### config.mk
export PLATFORM = ihp-sg13g2
export DESIGN_NAME = alt_vipitc131_common_field_frame_counter
export DESIGN_NICKNAME = d
export VERILOG_FILES = /design/src/rtl/alt_vipitc131_common_plane_ticker.sv /design/src/rtl/alt_vipitc131_common_field_frame_counter.sv
export SDC_FILE = /design/constraint.sdc
export NUM_CORES = 1
export LEC_CHECK = 0
export ABC_AREA = 1
export BUFFER_PORTS_ARGS = -buffer_cell sg13g2_buf_4
export CORE_MARGIN = 20
export CORE_UTILIZATION = 59
export DETAILED_ROUTE_END_ITERATION = 7
export GPL_TIMING_DRIVEN = 1
export HOLD_SLACK_MARGIN = 0.15
export PLACE_DENSITY = 0.84
export SKIP_LAST_GASP = 1
export SYNTH_ARGS = -nofsm -noshare
export SYNTH_HDL_FRONTEND = slang
export SYNTH_SLANG_ARGS = --single-unit
### constraint.sdc
create_clock -name clk -period 4.1 [get_ports clk]
set_clock_uncertainty 0.05 [all_clocks]
set_input_delay 1.025 -clock clk [delete_from_list [all_inputs] [get_ports clk]]
set_output_delay 1.025 -clock clk [all_outputs]
set_load 0.03 [all_outputs]
### src/rtl/alt_vipitc131_common_plane_ticker.sv
// Colour-plane sequencer: steps through the planes of one sample and flags
// the cycle on which a whole sample has been delivered.
module alt_vipitc131_common_plane_ticker #(
   parameter int NUMBER_OF_COLOUR_PLANES       = 3,
   parameter int COLOUR_PLANES_ARE_IN_PARALLEL = 1,
   parameter int LOG2_NUMBER_OF_COLOUR_PLANES  = 2
) (
   input  logic                                    clk,
   input  logic                                    rst,
   input  logic                                    sclr,
   input  logic                                    enable,
   output logic [LOG2_NUMBER_OF_COLOUR_PLANES-1:0] sample_ticks,
   output logic                                    start_of_sample,
   output logic                                    count_sample
);

   localparam bit PARALLEL = (COLOUR_PLANES_ARE_IN_PARALLEL != 0);
   localparam logic [LOG2_NUMBER_OF_COLOUR_PLANES-1:0] LAST_TICK =
      LOG2_NUMBER_OF_COLOUR_PLANES'(NUMBER_OF_COLOUR_PLANES - 1);

   logic [LOG2_NUMBER_OF_COLOUR_PLANES-1:0] ticks_q, ticks_d;
   logic                                    last_plane;

   assign last_plane = (ticks_q == LAST_TICK);

   always_comb begin
      ticks_d = ticks_q;
      if (sclr) begin
         ticks_d = '0;
      end else if (enable && !PARALLEL) begin
         ticks_d = last_plane ? '0 : ticks_q + 1'b1;
      end
   end

   always_ff @(posedge clk or posedge rst) begin
      if (rst) begin
         ticks_q <= '0;
      end else begin
         ticks_q <= ticks_d;
      end
   end

   assign sample_ticks    = ticks_q;
   assign start_of_sample = (ticks_q == '0);
   // Gated by rst so no downstream strobe can fire while reset is held.
   assign count_sample    = !rst && enable && (PARALLEL || last_plane);

endmodule

### src/rtl/alt_vipitc131_common_field_frame_counter.sv
// Raster position counter: horizontal/vertical counts, field tracking and
// line/field/frame strobes, with totals latched only at frame boundaries.
module alt_vipitc131_common_field_frame_counter #(
   parameter int H_WIDTH                       = 14,
   parameter int V_WIDTH                       = 13,
   parameter int NUMBER_OF_COLOUR_PLANES       = 3,
   parameter int COLOUR_PLANES_ARE_IN_PARALLEL = 1,
   parameter int LOG2_NUMBER_OF_COLOUR_PLANES  = 2,
   parameter int TOTALS_MINUS_ONE              = 0,
   parameter int INTERLACED                    = 0
) (
   input  logic                                    clk,
   input  logic                                    rst,
   input  logic                                    sclr,
   input  logic                                    enable,
   input  logic [H_WIDTH-1:0]                      h_total,
   input  logic [V_WIDTH-1:0]                      v_total_f0,
   input  logic [V_WIDTH-1:0]                      v_total_f1,
   input  logic [H_WIDTH-1:0]                      h_reset,
   input  logic [V_WIDTH-1:0]                      v_reset,
   input  logic                                    field_reset,
   output logic [H_WIDTH-1:0]                      h_count,
   output logic [V_WIDTH-1:0]                      v_count,
   output logic                                    field,
   output logic [LOG2_NUMBER_OF_COLOUR_PLANES-1:0] sample_ticks,
   output logic                                    start_of_sample,
   output logic                                    new_line,
   output logic                                    end_of_field,
   output logic                                    new_frame
);

   localparam bit IL = (INTERLACED != 0);

   function automatic logic [H_WIDTH-1:0] h_active_total(input logic [H_WIDTH-1:0] t);
      return (TOTALS_MINUS_ONE != 0) ? t : t - 1'b1;
   endfunction

   function automatic logic [V_WIDTH-1:0] v_active_total(input logic [V_WIDTH-1:0] t);
      return (TOTALS_MINUS_ONE != 0) ? t : t - 1'b1;
   endfunction

   logic               count_sample;
   logic [H_WIDTH-1:0] h_count_q, h_count_d;
   logic [V_WIDTH-1:0] v_count_q, v_count_d;
   logic               field_q, field_d;
   logic [H_WIDTH-1:0] h_tot_a_q, h_tot_a_d;
   logic [V_WIDTH-1:0] vf0_tot_a_q, vf0_tot_a_d;
   logic [V_WIDTH-1:0] vf1_tot_a_q, vf1_tot_a_d;
   logic [V_WIDTH-1:0] v_tot_sel;
   logic               load_totals;

   alt_vipitc131_common_plane_ticker #(
      .NUMBER_OF_COLOUR_PLANES      (NUMBER_OF_COLOUR_PLANES),
      .COLOUR_PLANES_ARE_IN_PARALLEL(COLOUR_PLANES_ARE_IN_PARALLEL),
      .LOG2_NUMBER_OF_COLOUR_PLANES (LOG2_NUMBER_OF_COLOUR_PLANES)
   ) u_ticker (
      .clk            (clk),
      .rst            (rst),
      .sclr           (sclr),
      .enable         (enable),
      .sample_ticks   (sample_ticks),
      .start_of_sample(start_of_sample),
      .count_sample   (count_sample)
   );

   // >= rather than == so counts left above a shrunken total still wrap.
   assign v_tot_sel    = field_q ? vf1_tot_a_q : vf0_tot_a_q;
   assign new_line     = count_sample && (h_count_q >= h_tot_a_q);
   assign end_of_field = new_line && (v_count_q >= v_tot_sel);
   assign new_frame    = end_of_field && (!IL || field_q);
   assign load_totals  = sclr || new_frame;

   always_comb begin
      h_count_d   = h_count_q;
      v_count_d   = v_count_q;
      field_d     = field_q;
      h_tot_a_d   = h_tot_a_q;
      vf0_tot_a_d = vf0_tot_a_q;
      vf1_tot_a_d = vf1_tot_a_q;
      if (sclr) begin
         h_count_d = h_reset;
         v_count_d = v_reset;
         field_d   = field_reset && IL;
      end else if (count_sample) begin
         if (new_line) begin
            h_count_d = '0;
            if (end_of_field) begin
               v_count_d = '0;
               field_d   = IL ? !field_q : 1'b0;
            end else begin
               v_count_d = v_count_q + 1'b1;
            end
         end else begin
            h_count_d = h_count_q + 1'b1;
         end
      end
      if (load_totals) begin
         h_tot_a_d   = h_active_total(h_total);
         vf0_tot_a_d = v_active_total(v_total_f0);
         vf1_tot_a_d = v_active_total(v_total_f1);
      end
   end

   always_ff @(posedge clk or posedge rst) begin
      if (rst) begin
         h_count_q   <= '0;
         v_count_q   <= '0;
         field_q     <= 1'b0;
         h_tot_a_q   <= '0;
         vf0_tot_a_q <= '0;
         vf1_tot_a_q <= '0;
      end else begin
         h_count_q   <= h_count_d;
         v_count_q   <= v_count_d;
         field_q     <= field_d;
         h_tot_a_q   <= h_tot_a_d;
         vf0_tot_a_q <= vf0_tot_a_d;
         vf1_tot_a_q <= vf1_tot_a_d;
      end
   end

   assign h_count = h_count_q;
   assign v_count = v_count_q;
   assign field   = field_q;

endmodule

Yosys cells after proc, flatten, opt, wreduce, memory -nomap -nowiden
Cells that the tools add are included.
{ "word_totals": {"wordCells": 35, "output_inout_bits": 34, "ff_bits": 68, "inputBits": 72} }
{ "classes": {"magnitude_cmp": 2, "n_addsub": 5, "n_reduce_logical": 10, "n_mux": 12} }
{ "op_table": {"columns": ["cell", "n"], "rows": [
  ["13-bit two-way mux", 5],
  ["14-bit two-way mux", 3],
  ["13-bit by 1-bit subtractor with 13-bit output (second input constant)", 2],
  ["14-bit by 1-bit adder with 14-bit output (second input constant)", 1],
  ["14-bit >= comparator", 1],
  ["14-bit by 1-bit subtractor with 14-bit output (second input constant)", 1],
  ["13-bit by 1-bit adder with 13-bit output (second input constant)", 1],
  ["13-bit >= comparator", 1],
  ["2-bit nonzero test", 3],
  ["1-bit two-way mux", 4],
  ["1-bit logical AND", 3],
  ["3-bit AND reduction", 1],
  ["2-bit AND reduction", 1],
  ["1-bit zero test", 1],
  ["1-bit logical OR", 1]
]} }

Longest topological paths before layout
{ "depth": {"ltp_word": 8, "depth_mapped": 21, "depth_no_buf": 20} }

Modules after synthesis
From an unflattened synthesis, not the netlist that was laid out.
{ "unflattened": {"hier_cells": 470, "area_unflattened_um2": 6681.3} }
{ "by_module_without_submodules": {"columns": ["mod", "cells_per_inst", "area_per_inst_um2", "n_inst"], "rows": [
  ["alt_vipitc131_common_field_frame_counter", 463, 6626.9, 1],
  ["alt_vipitc131_common_plane_ticker", 7, 54.4, 1]
]} }

Worst setup path after synthesis
No wires, ideal clock.
{ "synth_path": {"path_type": "input -> output", "startpoint": "in enable", "endpoint": "out new_frame", "required_ns": 3.025, "path_slack_ns": 1.373, "arrival_ns": 1.652, "n_path_buf": 1, "stages": 4, "path_cell_list": "nor2b_1 > nand3_1 > inv_1 > buf_1"} }
{ "synth_between": {"elab_chain_cells": 3} }
{ "synth_lines": {"columns": ["element", "line_no", "text"], "rows": [
  ["from (decl)", "alt_vipitc131_common_field_frame_counter.sv:15", "input logic enable,"],
  ["1-bit logical AND", "alt_vipitc131_common_plane_ticker.sv:46", "assign count_sample = !rst && enable && (PARALLEL || last_plane);"],
  ["1-bit logical AND", "alt_vipitc131_common_field_frame_counter.sv:68", "assign new_line = count_sample && (h_count_q >= h_tot_a_q);"],
  ["1-bit logical AND", "alt_vipitc131_common_field_frame_counter.sv:69", "assign end_of_field = new_line && (v_count_q >= v_tot_sel);"],
  ["to (decl)", "alt_vipitc131_common_field_frame_counter.sv:29", "output logic new_frame"]
]} }
Every way passes these cells.

Worst setup path after layout
{ "layout_path": {"startpoint": "in enable", "endpoint": "out end_of_field"} }
{ "layout_between": {"elab_chain_cells": 3} }
{ "layout_lines": {"columns": ["element", "line_no", "text"], "rows": [
  ["1-bit logical AND", "alt_vipitc131_common_plane_ticker.sv:46", null],
  ["1-bit logical AND", "alt_vipitc131_common_field_frame_counter.sv:68", null],
  ["1-bit logical AND", "alt_vipitc131_common_field_frame_counter.sv:69", null],
  ["to (decl)", "alt_vipitc131_common_field_frame_counter.sv:28", "output logic end_of_field,"]
]} }
Every way passes these cells.

==> impl_metrics.yaml <==
synthesis:
  synth_common_cells: "inv_1, nand2_1, dfrbpq_1, nand2_2, xnor2_1"
  post-synth-top-area-cell: "dfrbpq_1"
  synth-xor-area-share: 0.108
  syn_avg_cell_area_um2: 14.2
  synth_comb_area_leader: "simple AND/OR/NAND/NOR gates"
  yosys_register_bits: 54
  synth_compound_area_frac: 0.114
  synthTopCellsByArea: "dfrbpq_1, xnor2_1, nand2_2"
  yosysTopAreaCellShare: 0.386
  synth.most_common_cell: "inv_1"
  synth_mux_area_frac: 0
  syn_inst: 483
  synth_ff_type: "dfrbpq_1"
  ys_types: 32
  synth.cell_area_um2: 6850
  ys_seq_area_frac: 0.386
  synthSimpleGateAreaFrac: 0.272
  yosysWarnings: 1
sta:
  rsz0062_at_grt: "no"
  worst_pin_slew_ps: 355
  slew_violations: 0
  finalCritPeriodShare: 0.668
  max_freq_mhz: 365
  drv_fanout: 0
  slew_headroom: 0.858
  min_period_ps: 2740
  hold_viol: 0
  finalWorstSetupSlack_ps: 1360
  hold_slack_ps: 266
  tns_ps: 0
  setup_viol: 0
critical_path:
  reg2reg_depth: 20
  worst-r2r-setup-slack_ps: 1890
  cp_data_arrival_time_ps: 1660
  end_kind: "primary output"
  crit_required_ps: 3020
  critPathLaunchType: "primary input"
  r2r_end: "h_tot_a_q[2]"
  crit_fanout: 3
  worstReg2RegStart: "h_count[2]"
  crit_type: "in -> out"
die:
  pin_count: 106
  coreArea_um2: 11000
  dieArea_um2: 21800
  fp.dieH_um: 148
  start_util: 0.624
  taps: 0
  num_rows: 27
  die_width_um: 148
cells_and_area:
  final_nets: 663
  fin_cells: 591
  diodes: 0
  synthToLayoutAreaGrowth_pct: 18.6
  drive_gt1_frac: 0.306
placement:
  dp_hpwl_mm: 11.1
  gp_congestion: 0.535
  placed_cells: 580
  dpl_worst_slack_ps: 1370
  port_buffers: 87
min_path:
  hold_depth: 2
  hold_class: "reg -> reg"
  min-delay-start: "vf0_tot_a_q[0]"
  whs_endpoint: "vf0_tot_a_q[0]"
global_route:
  grt_pass1_wl_mm: 21.1
  grt_max_degree: 9
  gr-total-overflow: 0
  grt_pass1_vias: 3435
  grt_usage: 0.0850
  antenna_found_initial: 0
detailed_routing:
  vias: 3246
  drt_first_pass_iters: 4
  postRouteAntennaNets: 0
  wl_per_cell_um: 22.4
  drtIter0Drc: 147
  wl_mm: 13.2
  via_per_inst: 5.49
  drc: 0
clock_tree:
  cts.root.buffer_cell: "buf_4"
  cts_tree: "done"
  post_cts_resized: 0
  clk_pin_slew_ps: 50
  postCtsHoldBufs: 0
  cts_htree_levels: 3
  cts_setup_buffers: 0
  clock-sinks: 54
  cts-buffers-inserted: 9
  max-clock-path-buffers: 2
  clock_latency_ps: 240
pwr:
  peakVddDrop_v: 0.00281
  power.density_nw_per_um2: 170
  power.leakage_nw: 230
run:
  maxCapViolations: 0
outcome:
  status: "finished, final reports clean"
## through the flow
stage	utilization	area [µm²]	power, W
after floorplan	-	6860	0.00107
after global placement	0.728	7990	0.00118
after detailed placement	0.728	7990	0.00119
after CTS	0.741	8130	0.00139
after global routing	0.741	8130	0.00144
final	0.741	8130	0.00138
## cells by family (layout without fill, tap and decap cells)
family                    after synthesis  in the layout
and+or+nand+nor                       199            199
buffers and inverters                 100            206
AOI/OAI and AO/OA                      77             77
DFF                                    54             54
xor gates and xnor gates               51             51
other                                   2              4
## placed cells by master, fill, tap and decap left out, drive strengths merged
master and n:
buf 125, nand2 101, inv 81, dfrbpq 54, nor2 46, xnor2 35, o21ai 25, a21oi 25
a22oi 24, nand3 16, xor2 16, nand4 12, nor3 11, nor2b 5, nand2b 4, nor4 3
tielo 3, a21o 2, and2 1, a221oi 1, tiehi 1
## per-layer routing
layer | global-route usage | up-vias | wire, µm | part of all wire
Metal2 | 0.209 | 1411 | 6860 | 0.52
Metal3 | 0.139 | 57 | 6120 | 0.46
Metal1 | - | 1778 | - | -
Metal4 | 0 | 0 | 249 | 0.019
Metal5 | 0 | - | 0 | 0
## state kept, by name, summed over array words and instances (netlist names)
name / count
v_count: 13
vf0_tot_a_q: 13
h_tot_a_q: 14
h_count: 14
## where the power goes
part	switching, W	internal [W]
sequential	0.0000478	0.000789
combinational	0.000198	0.000151
clock	0.000113	0.0000825
## how the worst max path moves through the flow
stage                              end  slack (ps)        from  cells past startpoint
after floorplan              new_frame        1370      enable                      4
after global placement       new_frame        1400      enable                      5
after detailed placement  end_of_field        1370      enable                      5
after CTS                 end_of_field        1360      enable                      5
after global routing         new_frame        1250  v_count[1]                     15
final                     end_of_field        1360      enable                      5
## worst max-delay path: stages
cell	delay, ps
buf_4	60
nor2b_1	160
nand3_1	200
inv_1	90
buf_4	120
## cell type report
type	count	area (µm²)
clock buffers	9	131
clock inverters	2	10.9
fillers	533	2850
inverters	79	455
multi-input cells	327	3380
flip-flops and latches	54	2650
tie cells	4	29.0
repair buffers	116	1470
(Power assumes the default switching activity.)
